`config.mk`:
```
export PLATFORM = ihp-sg13g2
export DESIGN_NAME = l2_tag_req_issuer
export DESIGN_NICKNAME = d
export VERILOG_FILES = /design/src/rtl/l2_tag_pkg.sv /design/src/rtl/l2_tag_lat_watchdog.sv /design/src/rtl/l2_tag_req_issuer.sv
export SDC_FILE = /design/constraint.sdc
export NUM_CORES = 1
export LEC_CHECK = 0
export BUFFER_PORTS_ARGS = -buffer_cell sg13g2_buf_4
export CORE_MARGIN = 25
export CORE_UTILIZATION = 48
export DETAILED_ROUTE_END_ITERATION = 8
export GPL_TIMING_DRIVEN = 0
export HOLD_SLACK_MARGIN = 0.03
export MAX_ROUTING_LAYER = Metal4
export PLACE_DENSITY = 0.82
export SYNTH_ARGS = -nofsm -noshare
export SYNTH_HDL_FRONTEND = slang
export SYNTH_SLANG_ARGS = --single-unit
```
`constraint.sdc`:
```
create_clock -name clk -period 1.44 [get_ports clk]
set_clock_uncertainty 0.15 [all_clocks]
set_input_delay 0.072 -clock clk [delete_from_list [all_inputs] [get_ports clk]]
set_output_delay 0.072 -clock clk [all_outputs]
set_load 0.05 [all_outputs]
```
`src/rtl/l2_tag_pkg.sv`:
```
// Shared widths, issuer FSM encoding and address split helper for the L2 tag front end.
package l2_tag_pkg;

    localparam int ADDR_W   = 32;
    localparam int OFFSET_W = 6;
    localparam int SET_W    = 9;
    localparam int TAG_W    = ADDR_W - SET_W - OFFSET_W;
    localparam int STATE_W  = 3;
    localparam int CNT_W    = 4;
    localparam int WAY_W    = 4;
    localparam int LAT_MAX  = 7;

    // Fixed encodings so state values stay stable for existing debug tooling.
    localparam logic [2:0] ST_IDLE        = 3'd0;
    localparam logic [2:0] ST_ISSUE       = 3'd1;
    localparam logic [2:0] ST_WAIT_WAY    = 3'd2;
    localparam logic [2:0] ST_RESP        = 3'd3;
    localparam logic [2:0] ST_FLUSH_ISSUE = 3'd4;
    localparam logic [2:0] ST_FLUSH_WAIT  = 3'd5;

    typedef enum logic [2:0] {
        S_IDLE        = ST_IDLE,
        S_ISSUE       = ST_ISSUE,
        S_WAIT_WAY    = ST_WAIT_WAY,
        S_RESP        = ST_RESP,
        S_FLUSH_ISSUE = ST_FLUSH_ISSUE,
        S_FLUSH_WAIT  = ST_FLUSH_WAIT
    } iss_state_e;

    typedef struct packed {
        logic [TAG_W-1:0] tag;
        logic [SET_W-1:0] set;
    } addr_split_t;

    function automatic addr_split_t split_addr(input logic [ADDR_W-1:0] addr);
        addr_split_t s;
        s.tag = addr[ADDR_W-1 -: TAG_W];
        s.set = addr[OFFSET_W +: SET_W];
        return s;
    endfunction

endpackage

```
`src/rtl/l2_tag_lat_watchdog.sv`:
```
// Counts cycles spent waiting for the bank's way result and raises a sticky
// timeout once the wait reaches LAT_MAX cycles without an answer.
module l2_tag_lat_watchdog #(
    parameter int LAT_MAX = 7
) (
    input  logic clk,
    input  logic rst,
    input  logic start,
    input  logic active,
    input  logic done,
    output logic err_timeout
);

    localparam int              CW        = $clog2(LAT_MAX + 1);
    localparam logic [CW-1:0]   LAT_MAX_C = CW'(LAT_MAX);
    localparam logic [CW-1:0]   LAT_LAST  = LAT_MAX_C - 1'b1;

    logic [CW-1:0] cnt_reg;
    logic          err_reg;

    // The error is raised on the edge where the count becomes LAT_MAX, so an
    // answer arriving exactly LAT_MAX cycles after issue is still on time.
    always_ff @(posedge clk or negedge rst) begin
        if (!rst) begin
            cnt_reg <= '0;
            err_reg <= 1'b0;
        end else if (start) begin
            cnt_reg <= '0;
        end else if (active && !done) begin
            if (cnt_reg != LAT_MAX_C) begin
                cnt_reg <= cnt_reg + 1'b1;
            end
            if (cnt_reg >= LAT_LAST) begin
                err_reg <= 1'b1;
            end
        end
    end

    assign err_timeout = err_reg;

endmodule

```
`src/rtl/l2_tag_req_issuer.sv`:
```
// Sequencer in front of the L2 tag bank: splits client addresses, drives the bank
// flex channels with one request and one flush in flight, and flags protocol errors.
module l2_tag_req_issuer #(
    parameter int ADDR_W   = l2_tag_pkg::ADDR_W,
    parameter int OFFSET_W = l2_tag_pkg::OFFSET_W,
    parameter int SET_W    = l2_tag_pkg::SET_W,
    parameter int STATE_W  = l2_tag_pkg::STATE_W,
    parameter int CNT_W    = l2_tag_pkg::CNT_W,
    parameter int WAY_W    = l2_tag_pkg::WAY_W,
    parameter int LAT_MAX  = l2_tag_pkg::LAT_MAX
) (
    input  logic                              clk,
    input  logic                              rst,
    input  logic                              req_valid,
    output logic                              req_ready,
    input  logic [ADDR_W-1:0]                 req_addr,
    input  logic                              req_has_state,
    input  logic [STATE_W-1:0]                req_state,
    input  logic                              req_has_cnt,
    input  logic [CNT_W-1:0]                  req_cnt,
    input  logic                              flush_req_valid,
    output logic                              flush_req_ready,
    output logic                              rsp_valid,
    input  logic                              rsp_ready,
    output logic [WAY_W-1:0]                  rsp_way,
    output logic                              flush_done,
    output logic                              tag_in_valid,
    input  logic                              tag_in_ready,
    output logic [ADDR_W-SET_W-OFFSET_W-1:0]  tag_in,
    output logic                              set_in_valid,
    input  logic                              set_in_ready,
    output logic [SET_W-1:0]                  set_in,
    output logic                              state_in_valid,
    input  logic                              state_in_ready,
    output logic [STATE_W-1:0]                state_in,
    output logic                              inv_ack_cnt_in_valid,
    input  logic                              inv_ack_cnt_in_ready,
    output logic [CNT_W-1:0]                  inv_ack_cnt_in,
    input  logic                              way_out_valid,
    output logic                              way_out_ready,
    input  logic [WAY_W-1:0]                  way_out,
    output logic                              flush_in_valid,
    input  logic                              flush_in_ready,
    input  logic                              flush_complete_valid,
    output logic                              flush_complete_ready,
    output logic                              err_timeout,
    output logic                              err_spurious
);

    import l2_tag_pkg::*;

    localparam int TAG_W = ADDR_W - SET_W - OFFSET_W;

    iss_state_e          state_reg;
    iss_state_e          state_next;

    logic [TAG_W-1:0]    tag_reg;
    logic [SET_W-1:0]    set_reg;
    logic [STATE_W-1:0]  state_val_reg;
    logic [CNT_W-1:0]    cnt_val_reg;
    logic                has_state_reg;
    logic                has_cnt_reg;
    logic                rsp_valid_reg;
    logic [WAY_W-1:0]    rsp_way_reg;
    logic                flush_in_valid_reg;
    logic                flush_done_reg;
    logic                err_spurious_reg;

    logic                in_idle;
    logic                go;
    logic                issue_fire;
    logic                accept_req;
    logic                accept_flush;
    logic                way_hit;
    logic                flush_hs;
    logic                flush_cpl;

    assign in_idle = (state_reg == S_IDLE);

    // Readies are gated by reset so the client sees nothing while the block is held.
    assign flush_req_ready = in_idle & rst;
    assign req_ready       = in_idle & ~flush_req_valid & rst;
    assign accept_flush    = flush_req_ready & flush_req_valid;
    assign accept_req      = req_ready & req_valid;

    // Optional channels only hold back the issue when the request actually uses them.
    assign go = tag_in_ready & set_in_ready
              & (~has_state_reg | state_in_ready)
              & (~has_cnt_reg   | inv_ack_cnt_in_ready);

    assign issue_fire           = (state_reg == S_ISSUE) & go;
    assign tag_in_valid         = issue_fire;
    assign set_in_valid         = issue_fire;
    assign state_in_valid       = issue_fire & has_state_reg;
    assign inv_ack_cnt_in_valid = issue_fire & has_cnt_reg;

    assign way_out_ready        = (state_reg == S_WAIT_WAY);
    assign flush_complete_ready = (state_reg == S_FLUSH_WAIT);
    assign way_hit              = way_out_ready & way_out_valid;
    assign flush_cpl            = flush_complete_ready & flush_complete_valid;
    assign flush_hs             = flush_in_valid_reg & flush_in_ready;

    always_comb begin
        state_next = state_reg;
        case (state_reg)
            S_IDLE: begin
                if (flush_req_valid) begin
                    state_next = S_FLUSH_ISSUE;
                end else if (req_valid) begin
                    state_next = S_ISSUE;
                end
            end
            S_ISSUE: begin
                if (go) state_next = S_WAIT_WAY;
            end
            S_WAIT_WAY: begin
                if (way_out_valid) state_next = S_RESP;
            end
            S_RESP: begin
                if (rsp_ready) state_next = S_IDLE;
            end
            S_FLUSH_ISSUE: begin
                if (flush_hs) state_next = S_FLUSH_WAIT;
            end
            S_FLUSH_WAIT: begin
                if (flush_complete_valid) state_next = S_IDLE;
            end
            default: state_next = S_IDLE;
        endcase
    end

    always_ff @(posedge clk or negedge rst) begin
        if (!rst) begin
            state_reg <= S_IDLE;
        end else begin
            state_reg <= state_next;
        end
    end

    // Payload is captured once on acceptance and held until the next accept.
    always_ff @(posedge clk or negedge rst) begin
        if (!rst) begin
            tag_reg       <= '0;
            set_reg       <= '0;
            state_val_reg <= '0;
            cnt_val_reg   <= '0;
            has_state_reg <= 1'b0;
            has_cnt_reg   <= 1'b0;
        end else if (accept_req) begin
            tag_reg       <= req_addr[ADDR_W-1 -: TAG_W];
            set_reg       <= req_addr[OFFSET_W +: SET_W];
            state_val_reg <= req_state;
            cnt_val_reg   <= req_cnt;
            has_state_reg <= req_has_state;
            has_cnt_reg   <= req_has_cnt;
        end
    end

    always_ff @(posedge clk or negedge rst) begin
        if (!rst) begin
            rsp_valid_reg <= 1'b0;
            rsp_way_reg   <= '0;
        end else if (way_hit) begin
            rsp_valid_reg <= 1'b1;
            rsp_way_reg   <= way_out;
        end else if (rsp_valid_reg && rsp_ready) begin
            rsp_valid_reg <= 1'b0;
        end
    end

    always_ff @(posedge clk or negedge rst) begin
        if (!rst) begin
            flush_in_valid_reg <= 1'b0;
            flush_done_reg     <= 1'b0;
        end else begin
            if (accept_flush) begin
                flush_in_valid_reg <= 1'b1;
            end else if (flush_hs) begin
                flush_in_valid_reg <= 1'b0;
            end
            flush_done_reg <= flush_cpl;
        end
    end

    // Any bank response arriving while nothing is waiting for it is a protocol error.
    always_ff @(posedge clk or negedge rst) begin
        if (!rst) begin
            err_spurious_reg <= 1'b0;
        end else if ((way_out_valid && !way_out_ready) ||
                     (flush_complete_valid && !flush_complete_ready)) begin
            err_spurious_reg <= 1'b1;
        end
    end

    l2_tag_lat_watchdog #(
        .LAT_MAX (LAT_MAX)
    ) u_lat_watchdog (
        .clk         (clk),
        .rst         (rst),
        .start       (issue_fire),
        .active      (way_out_ready),
        .done        (way_out_valid),
        .err_timeout (err_timeout)
    );

    assign tag_in         = tag_reg;
    assign set_in         = set_reg;
    assign state_in       = state_val_reg;
    assign inv_ack_cnt_in = cnt_val_reg;
    assign rsp_valid      = rsp_valid_reg;
    assign rsp_way        = rsp_way_reg;
    assign flush_in_valid = flush_in_valid_reg;
    assign flush_done     = flush_done_reg;
    assign err_spurious   = err_spurious_reg;

endmodule

```
# After elaboration in Yosys (flattened, before gate mapping)
# Index checks and enable logic that the tools add are counted.
# W data, S select, Z words.
op_classes:
  bitwise: 20
  reduce_logical: 16
  n_eq_ne: 12
  add_sub_neg: 1
  magnitude_cmp: 1
  muxes: 15
ops:
  columns: ["cell", "count"]
  rows:
  - ["$mux W3", 10]
  - ["$pmux W3 S6", 1]
  - ["$and A1 B1 Y1", 14]
  - ["$ne A2 B2 Y1 const B", 5]
  - ["$reduce_bool A2 Y1", 4]
  - ["$eq A3 B2 Y1 const B", 2]
  - ["$eq A3 B3 Y1 const B", 2]
  - ["$ne A3 B3 Y1 const B", 2]
  - ["$reduce_and A6 Y1", 1]
  - ["$logic_and A1 B1 Y1", 4]
  - ["$mux W1", 4]
  - ["$not A1 Y1", 4]
  - ["$add A3 B1 Y3 const B", 1]
  - ["$eq A3 B1 Y1 const B", 1]
  - ["$ge A3 B3 Y1 const B", 1]
  - ["$logic_not A1 Y1", 3]
  - ["$logic_not A3 Y1", 1]
  - ["$reduce_and A3 Y1", 1]
  - ["$or A1 B1 Y1", 2]
  - ["$reduce_and A2 Y1", 1]
  - ["$logic_or A1 B1 Y1", 1]
totals:
  inputBits: 57
  wordCells: 79
  out_inout_bits: 50
  register_bits: 50

# Logic depth before layout (Yosys ltp)
# Gate-level depths: netlist (run 1).
logic_depth:
  ltp_word: 7
  mapped_depth: 7
  ltp_nobuf: 4

# Hierarchy
# From an unflattened synthesis (run 1), not the netlist that was laid out.
unflattened:
  cells_unflattened: 153
  area_unflattened_um2: 3891.8
by_module_without_submodules:
  columns: ["mod", "instances", "seq_area_each_um2", "cells_each", "area_each_um2"]
  rows:
  - ["l2_tag_req_issuer", 1, 2253.5, 135, 3568.8]
  - ["l2_tag_lat_watchdog", 1, 196.0, 18, 323.0]

# Least setup slack after synthesis (run 1)
# Ideal clock, no wire load.
synth_path:
  kind: "reg-to-output"
  start: "reg has_cnt_reg"
  end: "out inv_ack_cnt_in_valid"
  setup_slack_ps: -411
  t_arrival_ps: 1629
  path_stages_with_launch: 5
  path_cell_list: "dfrbpq_1 > nand2b_1 > nand4_1 > nor4_1 > and2_1"
synth_via:
  elab_chain_len: 5
synth_rtl:
  columns: ["element", "line", "text"]
  rows:
  - ["start: declaration", "l2_tag_req_issuer.sv:62", "logic has_cnt_reg;"]
  - ["start signal: assignment", "l2_tag_req_issuer.sv:155", "has_cnt_reg <= req_has_cnt;"]
  - ["$not A1 Y1", "l2_tag_req_issuer.sv:89", "& (~has_cnt_reg | inv_ack_cnt_in_ready);"]
  - ["$or A1 B1 Y1", "l2_tag_req_issuer.sv:89", null]
  - ["$and A1 B1 Y1", "l2_tag_req_issuer.sv:89", null]
  - ["$and A1 B1 Y1", "l2_tag_req_issuer.sv:91", "assign issue_fire = (state_reg == S_ISSUE) & go;"]
  - ["via set_in_valid", "l2_tag_req_issuer.sv:30", "output logic set_in_valid,"]
  - ["$and A1 B1 Y1", "l2_tag_req_issuer.sv:95", "assign inv_ack_cnt_in_valid = issue_fire & has_cnt_reg;"]
  - ["end: declaration", "l2_tag_req_issuer.sv:36", "output logic inv_ack_cnt_in_valid,"]
# The timed path passes the listed nets, and every way through them passes these cells.

# Final worst setup path (run 1)
layout_path:
  start: "in tag_in_ready"
  end: "out set_in_valid"
layout_via:
  elab_chain_len: 4
layout_rtl:
  columns: ["element", "line", "text"]
  rows:
  - ["start: declaration", "l2_tag_req_issuer.sv:28", "input logic tag_in_ready,"]
  - ["$and A1 B1 Y1", "l2_tag_req_issuer.sv:87", "assign go = tag_in_ready & set_in_ready"]
  - ["$and A1 B1 Y1", "l2_tag_req_issuer.sv:88", "& (~has_state_reg | state_in_ready)"]
  - ["$and A1 B1 Y1", "l2_tag_req_issuer.sv:89", null]
  - ["$and A1 B1 Y1", "l2_tag_req_issuer.sv:91", null]
  - ["end: declaration", "l2_tag_req_issuer.sv:30", null]
# Every way passes these cells.

==> flow_summary.yaml, run 1 <==
timing:
  tightestPinTransition_ns: 0.2836
  setup_viol: 0
  finalMaxSlewViolations: 0
  fin_ws_ns: 0.03256
  max_slew_margin_pct: 88.69
  hold_viol: 0
  period_needed_ns: 1.407
  fmax_mhz: 710.5
  min_period_over_period_pct: 97.74
  drv_fanout: 0
  tns_ns: 0
critical_path:
  cp_common_cell: "buf_4"
  crit_chain: "dlygate4sd3_1 > buf_4 > nand4_1 > nor4_2 > buf_2 > buf_1 > buf_4"
  path_max_fanout: 3
  required_ns: 1.22
  crit_type: "in2out"
  max_stage_delay_ns: 0.35
  arrival_ns: 1.19
  crit_slowest_cell: "dlygate4sd3_1"
  cp-start-kind: "primary input"
  cp-end-kind: "primary output"
die:
  tap-cell-count: 0
  start_util_pct: 50.13
  dieArea_mm2: 0.01968
  core-area_mm2: 0.007804
  die_h_um: 140.3
  rows: 23
  io_pins: 107
  fp.dieW_um: 140.3
layout:
  largest_reg_flops: 17
  nNetsFinal: 398
  area_delta_synth_final_pct: 68.74
  final_area_mm2: 0.006601
  diodes: 0
  drive_gt1_share_pct: 37.68
  final_cell_mix: "buf_4, dfrbpq_1, dlygate4sd3_1, mux2_1, buf_1"
  layout_commonest_cell: "buf_4"
  final_util_pct: 84.59
logic_synthesis:
  synth-seq-cells: 50
  synth_area_mm2: 0.003912
  synth_warnings: 1
  syn_nets: 214
  ys_types: 26
  ys_seq_area_share_pct: 62.62
  synth_area_per_cell_um2: 24.92
  synth_cells: 157
cts:
  clock_path_buffers: 2
  cts_tree: "done"
  clk_latency_ns: 0.23
  root_buffer: "buf_4"
  cts-htree-levels: 3
  clkTransAtPathRegs_ns: 0.05
  cts_buffers: 9
  cts.sinks: 50
power:
  ir_drop_mv: 7.557
  power_frac_comb_pct: 42.1
  seqPwrFrac_pct: 48.8
  p_int_mw: 4.042
  cellLeakagePower_nw: 157.7
  netSwitchingPower_mw: 1.966
  p_per_area_mw_per_mm2: 910.3
  power.share.clock_pct: 9.1
  sw_frac_of_total_pct: 32.72
route:
  routed_wl_um: 11230
  drt_iter0_drc: 100
  drc: 0
  antenna_left: 0
  drt-vias-per-instance: 5.499
  wl_per_cell_um: 32.54
  vias: 1897
  drtPass1Iterations: 4
placement:
  hpwl_um: 7766
  port_buffers: 100
  place_ws_ns: -0.3796
  placed_area_mm2: 0.005490
  gp_congestion: 0.7142
global_routing:
  grt_max_degree: 9
  grt_pass1_wl_um: 16110
  antenna_found_initial: 0
  grt_use_total_pct: 10.64
  first_global_vias: 2084
  gr-total-overflow: 0
flow_run:
  max_cap_viol_count: 0
worst_hold_path:
  hold_class: "in2reg"
outcome:
  status: "finished, final reports clean"
==> worst paths after layout <==
path	startpoint	endpoint	slack [ns]	cells after the start
worst min register to register	u_lat_watchdog.err_timeout	u_lat_watchdog.err_timeout	0.16	1
min in group asynchronous	rst	state_reg[0]	0.17	3
worst max register to register	state_reg[2]	tag_in[9]	0.04	9
max in group asynchronous	rst	u_lat_watchdog.cnt_reg[0]	0.66	4
worst min-delay path	set_in_ready	u_lat_watchdog.cnt_reg[2]	0.12	6
worst max-delay path	tag_in_ready	set_in_valid	0.03	7
==> power by group through the flow <==
stage / combinational (mW) / clock (mW) / sequential, mW
2_1_floorplan: 0.612 / 0 / 3.71
3_3_place_gp: 2.30 / 0 / 2.92
3_5_place_dp: 2.36 / 0 / 2.94
4_1_cts: 2.48 / 0.555 / 2.92
5_1_grt: 2.64 / 0.614 / 2.99
6_report: 2.53 / 0.547 / 2.94
==> cell families after synthesis <==
| kind of cell | Yosys count | synth area share [%] |
|---|---|---|
| simple gates | 40 | 9.926 |
| compound gates | 11 | 2.689 |
| flops | 50 | 62.62 |
| mux | 39 | 18.09 |
| buf+inv | 17 | 6.679 |
==> worst max-delay path, delay by kind of cell <==
kind | cells | cell delay (ns)
buf+inv | 5 | 0.78
simple gates | 2 | 0.33
==> area by class of cell <==
cell class	instances	area, um^2
Buffer	8	221.4
Clock buffer	9	130.6
Clock inverter	6	32.66
Fill cell	235	1203
Inverter	9	48.99
Multi-Input combinational cell	90	1219
Sequential cell	50	2449
Timing Repair Buffer	173	2498
==> Yosys cell counts (all sizes together) <==
cell type | n | share of area (%)
a21o | 1 | 0.32
a21oi | 6 | 1.4
a22oi | 1 | 0.28
and2 | 3 | 0.70
and3 | 2 | 0.65
and4 | 1 | 0.37
buf | 8 | 5.4
dfrbpq | 50 | 63
inv | 9 | 1.3
mux2 | 39 | 18
nand2 | 5 | 0.93
nand2b | 9 | 2.1
nand3 | 4 | 0.93
nand3b | 2 | 0.65
nand4 | 4 | 1.1
nor2 | 3 | 0.65
nor2b | 2 | 0.46
nor3 | 4 | 1.1
nor4 | 1 | 0.28
o21ai | 3 | 0.70
==> metal layers <==
layer	global-route usage, %	up-vias	routed length, um
Metal2	19.87	901	6302
Metal4	0	0	161
Metal5	-	-	0
Metal1	-	960	-
Metal3	11.73	36	4763
==> timing repair <==
action                                  CTS  global route
gates resized for setup                   9            11
endpoints found under the hold margin    50             1
hold buffers                             47             1
endpoints found under the setup margin   31            38
pin swaps                                 4             3
setup buffers                             5             5
==> metrics by stage <==
step	hold slack [ns]	total power [mW]	cells
floorplan	0.008538	4.319	157
global placement	0.08871	5.222	257
detailed placement	0.09240	5.298	273
CTS	0.03352	5.953	340
global route	0.1116	6.240	345
finish	0.1175	6.008	345
(Power assumes the default switching activity.)
==> run 2, diff against run 1 <==
--- a/config.mk
+++ b/config.mk
@@ -13,6 +13,7 @@
 export HOLD_SLACK_MARGIN = 0.03
 export MAX_ROUTING_LAYER = Metal4
 export PLACE_DENSITY = 0.82
+export SETUP_SLACK_MARGIN = 0.4
 export SYNTH_ARGS = -nofsm -noshare
 export SYNTH_HDL_FRONTEND = slang
 export SYNTH_SLANG_ARGS = --single-unit
==> run 2 against run 1 <==
Effect of this change:
- the flow now finishes with violations (setup timing)
- flip-flop and latch count is the same
- clock power grew 7.3%
- utilization grew 11 points
==> flow_summary.yaml, run 2 (synthesis results as in run 1) <==
outcome:
  status: "complete, but fails checks"
  violations: "setup timing"
power:
  power.share.clock_pct: 8.8
  cellLeakagePower_nw: 140.7
  ir_drop_mv: 6.530
  p_per_area_mw_per_mm2: 892.3
  p_int_mw: 4.359
  power_frac_comb_pct: 46.8
  p_total_mw: 6.679
  seqPwrFrac_pct: 44.4
  netSwitchingPower_mw: 2.320
  sw_frac_of_total_pct: 34.73
global_routing:
  grt_pass1_wl_um: 18810
  gr-total-overflow: 0
  first_global_vias: 2265
  grt_max_degree: 9
  antenna_found_initial: 0
  grt_use_total_pct: 12.46
cts:
  root_buffer: "buf_4"
  clock_path_buffers: 2
  cts_tree: "done"
  cts-htree-levels: 3
  clk_latency_ns: 0.24
  clkTransAtPathRegs_ns: 0.06
  cts_buffers: 9
  cts.sinks: 50
layout:
  nFillCells: 101
  final_cell_mix: "buf_4, dfrbpq_1, dlygate4sd3_1, mux2_1, buf_1"
  regArea_mm2: 0.002455
  largest_reg_flops: 17
  nNetsFinal: 439
  diodes: 0
  area_delta_synth_final_pct: 91.33
  multiInputGateArea_mm2: 0.001283
  layout.cells.non_filler: 386
  layout_commonest_cell: "buf_4"
  drive_gt1_share_pct: 44.30
critical_path:
  critPathBufInv: 11
  reg2reg_slack_ns: -0.15
  path_max_fanout: 4
  cp-start-kind: "register"
  required_ns: 1.41
  critPathTopFamily: "buffers and inverters"
  crit_chain: "buf_8 > buf_16 > nor2_2 > buf_1 > buf_2 > buf_2 > buf_2 > buf_1 > buf_1 > buf_1 > buf_2 > buf_1 > nand3_1 > nand3_1"
  crit_slowest_cell: "dfrbpq_2"
  max_stage_delay_ns: 0.20
  cp-end-kind: "register"
  arrival_ns: 1.56
  crit_type: "reg2reg"
  cp_common_cell: "buf_1"
timing:
  max_slew_margin_pct: 89.76
  min_period_over_period_pct: 110.4
  drv_fanout: 0
  fmax_mhz: 629.1
  tightestPinTransition_ns: 0.2568
  rsz0062_at_grt: "yes"
  period_needed_ns: 1.590
  fin_ws_ns: -0.1495
  setup_viol: 45
  hold_viol: 0
  finalMaxSlewViolations: 0
route:
  vias: 2452
  routed_wl_um: 16020
  drt_iter0_drc: 232
  wl_per_cell_um: 41.51
  drt-vias-per-instance: 6.352
  drtPass1Iterations: 4
  antenna_left: 0
  drc: 0
die:
  dieArea_mm2: 0.01968
  start_util_pct: 50.13
  die_h_um: 140.3
  fp.dieW_um: 140.3
  core-area_mm2: 0.007804
  io_pins: 107
  tap-cell-count: 0
  rows: 23
worst_hold_path:
  hold_class: "in2reg"
placement:
  dp.cells: 272
  port_buffers: 100
  gp_congestion: 0.7309
  hpwl_um: 7699
flow_run:
  max_cap_viol_count: 0
run 2: changes by cell type in the layout (fill, tap and decap cells not counted), moves of 4 or more:
cell     delta
a21oi_1     -4
a21oi_2     +4
buf_1      +19
buf_16      +8
buf_2       +6
buf_4       -6
buf_8      +16
run 2: worst register-to-register path, delay by kind of cell, from the launching register on:
family,cells,stage delay [ns]
simple gates,3,0.29
buf+inv,11,0.84
flops,1,0.20
run 2: cell type report:
| type | count | share of cell area, % |
|---|---|---|
| repair buffers | 214 | 44.02 |
| flip-flops and latches | 50 | 32.80 |
| multi-input cells | 90 | 17.14 |
| plain buffers | 8 | 3.176 |
| clock buffers | 9 | 1.745 |
| inverters | 9 | 0.6788 |
| clock inverters | 6 | 0.4364 |
run 2: worst paths after layout:
check,endpoint,from,cells past startpoint
min reg2reg,set_in[4],set_in[4],1
max reg2reg,state_reg[0],state_reg[1],14
max in group asynchronous,set_in[3],rst,4
min,tag_in[2],req_valid,5
max,state_reg[0],state_reg[1],14
min in group asynchronous,tag_in[9],rst,3
run 2: what timing repair did:
item	CTS	global route
gates cloned	0	0
hold buffers	45	0
setup buffers	40	14
pin swaps	16	7
gates resized for setup	54	31
hold endpoints to repair	50	0
endpoints found under the setup margin	57	57
run 2: metal layers:
layer | global-route usage (%) | vias to the layer above | routed length (um)
Metal2 | 25.42 | 1212 | 8541
Metal4 | 0.3296 | 0 | 1700
Metal5 | - | - | 0
Metal1 | - | 1041 | -
Metal3 | 11.82 | 199 | 5781
run 2: power by group through the flow:
stage / clock [mW] / sequential, mW / combinational (mW)
3_5_place_dp: 0 / 2.94 / 2.37
6_report: 0.587 / 2.97 / 3.12
3_3_place_gp: 0 / 2.92 / 2.30
4_1_cts: 0.556 / 2.92 / 2.78
2_1_floorplan: 0 / 3.71 / 0.619
5_1_grt: 0.639 / 3.00 / 3.23
run 2: metrics by stage:
step                      hold slack, ns  TNS, ns  setup WS (ns)  area (um^2)  util (%)
after floorplan                 0.008538        0        0.01058         3934         -
after global placement           0.09000        0        0.02190         5385     69.01
after detailed placement         0.09058   -4.717        -0.2075         5494     70.40
after CTS                         0.1284        0        0.08183         7147     91.58
after global routing              0.1242   -4.516        -0.2156         7484     95.91
final                             0.1360   -2.548        -0.1495         7484     95.91
==> run 3, diff against run 2 <==
==> constraint.sdc (replaced) <==
create_clock -name clk -period 1.6 [get_ports clk]
set_clock_uncertainty 0.15 [all_clocks]
set_input_delay 0.08 -clock clk [delete_from_list [all_inputs] [get_ports clk]]
set_output_delay 0.08 -clock clk [all_outputs]
set_load 0.05 [all_outputs]
==> run 3 against run 2 <==
Effect of this change:
- the run now ends clean
- combinational power shrank 15%
- fmax grew 7.7%
- final cell count shrank 4.1%
- sequential share of layout area grew 1.0 points
- flip-flop and latch count is the same
- cell area shrank 2.9%
- critical path type unchanged
- sequential power shrank 10%
- register-to-register slack gained 0.27 ns
- non-clock buffer count shrank 16
- via count shrank 15%
==> flow_summary.yaml, run 3 (synthesis results as in run 1) <==
route:
  drtPass1Iterations: 4
  vias: 2077
  wl_metal4_um: 388
  drc: 0
  antenna_left: 0
  drt_iter0_drc: 109
  wl_metal2_um: 7101
  wl_metal3_um: 5256
  routed_wl_um: 12750
  wl_per_cell_um: 34.45
  drt-vias-per-instance: 5.614
placement:
  dp.cells: 272
  port_buffers: 100
  gp_congestion: 0.7161
  hpwl_um: 7483
power:
  seqPwrFrac_pct: 45.7
  sw_frac_of_total_pct: 32.95
  p_total_mw: 5.832
  cellLeakagePower_nw: 142.7
  netSwitchingPower_mw: 1.921
  ir_drop_mv: 8.685
  p_int_mw: 3.910
  p_per_area_mw_per_mm2: 802.1
  power_frac_comb_pct: 45.4
  power.share.clock_pct: 8.9
worst_hold_path:
  hold_path.startpoint: "set_in_ready"
  holdPathEnd: "u_lat_watchdog.cnt_reg[2]"
  hold_class: "in2reg"
  worst_hold_path.num_cells: 6
global_routing:
  grt_pass1_wl_um: 17220
  first_global_vias: 2148
  grt_use_total_pct: 11.30
  grt_max_degree: 9
  antenna_found_initial: 0
  gr-total-overflow: 0
critical_path:
  reg2reg_depth: 12
  reg2reg_to: "state_reg[1]"
  arrival_ns: 1.45
  required_ns: 1.57
  reg2reg_slack_ns: 0.12
  cp-start-kind: "register"
  cp-end-kind: "register"
  crit_type: "reg2reg"
  path_max_fanout: 3
  r2r-start: "has_cnt_reg"
timing:
  finalMaxSlewViolations: 0
  tightestPinTransition_ns: 0.2582
  fmax_mhz: 677.7
  rsz0062_at_grt: "yes"
  period_needed_ns: 1.476
  max_slew_margin_pct: 89.70
  drv_fanout: 0
  setup_viol: 0
  hold_viol: 0
  min_period_over_period_pct: 92.23
cts:
  cts-htree-levels: 3
  cts_buffers: 9
  clkTransAtPathRegs_ns: 0.05
  clock_path_buffers: 2
  root_buffer: "buf_4"
  cts.sinks: 50
  cts_tree: "done"
  clk_latency_ns: 0.24
die:
  die_h_um: 140.3
  dieArea_mm2: 0.01968
  start_util_pct: 50.13
  core-area_mm2: 0.007804
  fp.dieW_um: 140.3
  tap-cell-count: 0
  io_pins: 107
  rows: 23
layout:
  largest_reg_flops: 17
  area_delta_synth_final_pct: 85.85
  diodes: 0
  drive_gt1_share_pct: 41.89
  layout.cells.non_filler: 370
  final_cell_mix: "buf_4, dfrbpq_1, dlygate4sd3_1, mux2_1, buf_1"
  nNetsFinal: 423
  layout_commonest_cell: "buf_4"
flow_run:
  max_cap_viol_count: 0
outcome:
  status: "finished, final reports clean"
## run 3: cell count changes in the layout (fill, tap and decap cells not counted), sizes merged
cell  before  now
buf      186  170
## run 3: worst max-delay path by stage
stage | startpoint | end | slack (ns) | cells after the start
finish | has_cnt_reg | state_reg[1] | 0.12 | 12
CTS | state_reg[2] | tag_in[7] | 0.23 | 9
detailed placement | state_reg[1] | set_in[3] | -0.07 | 9
global placement | rst | tag_in[14] | 0.18 | 6
floorplan | has_cnt_reg | inv_ack_cnt_in_valid | 0.16 | 4
global route | has_cnt_reg | state_reg[1] | 0.008 | 12
## run 3: worst max-delay path: stages (launching register included)
cell	delay, ns
dfrbpq_2	0.20
nand2b_1	0.04
nand4_1	0.19
buf_1	0.11
buf_1	0.06
buf_1	0.06
buf_1	0.07
buf_1	0.07
buf_1	0.08
buf_1	0.07
buf_2	0.08
nand2b_1	0.10
a21oi_2	0.08
## run 3: power by group through the flow
stage | clock network [mW] | registers, mW | logic, mW
2_1_floorplan | 0 | 3.34 | 0.551
3_3_place_gp | 0 | 2.63 | 2.07
3_5_place_dp | 0 | 2.64 | 2.12
4_1_cts | 0.506 | 2.63 | 2.41
5_1_grt | 0.580 | 2.70 | 2.77
6_report | 0.519 | 2.67 | 2.65
## run 3: per-layer routing
metal	up-vias	part of all wire [%]	global-route usage [%]
Metal4	0	3.0	0.2354
Metal1	1014	-	-
Metal5	-	0	-
Metal2	1001	56	21.80
Metal3	62	41	11.73
## run 3: layout make-up
class	instances	area [um^2]
Clock inverter	6	32.66
Sequential cell	50	2459
Multi-Input combinational cell	90	1246
Clock buffer	9	130.6
Buffer	8	239.5
Fill cell	146	533.4
Timing Repair Buffer	198	3108
Inverter	9	54.43
## run 3: per-stage QoR
stage	TNS [ns]	util [%]	setup WS, ns	hold slack [ns]	area (um^2)
final	0	93.16	0.1244	0.1393	7270
after CTS	0	88.26	0.2345	0.1044	6887
after global routing	0	93.16	0.007579	0.1505	7270
after detailed placement	-1.359	70.29	-0.07007	0.1002	5485
after floorplan	0	-	0.1626	0.01654	3925
after global placement	0	68.89	0.1826	0.09868	5376
## run 3: timing repair
| item | CTS | global route |
|---|---|---|
| gates cloned | 0 | 0 |
| gates resized for setup | 42 | 30 |
| endpoints found under the hold margin | 50 | 0 |
| hold buffers | 45 | 0 |
| setup endpoints to repair | 51 | 54 |
| pin swaps | 7 | 6 |
| setup buffers | 25 | 13 |
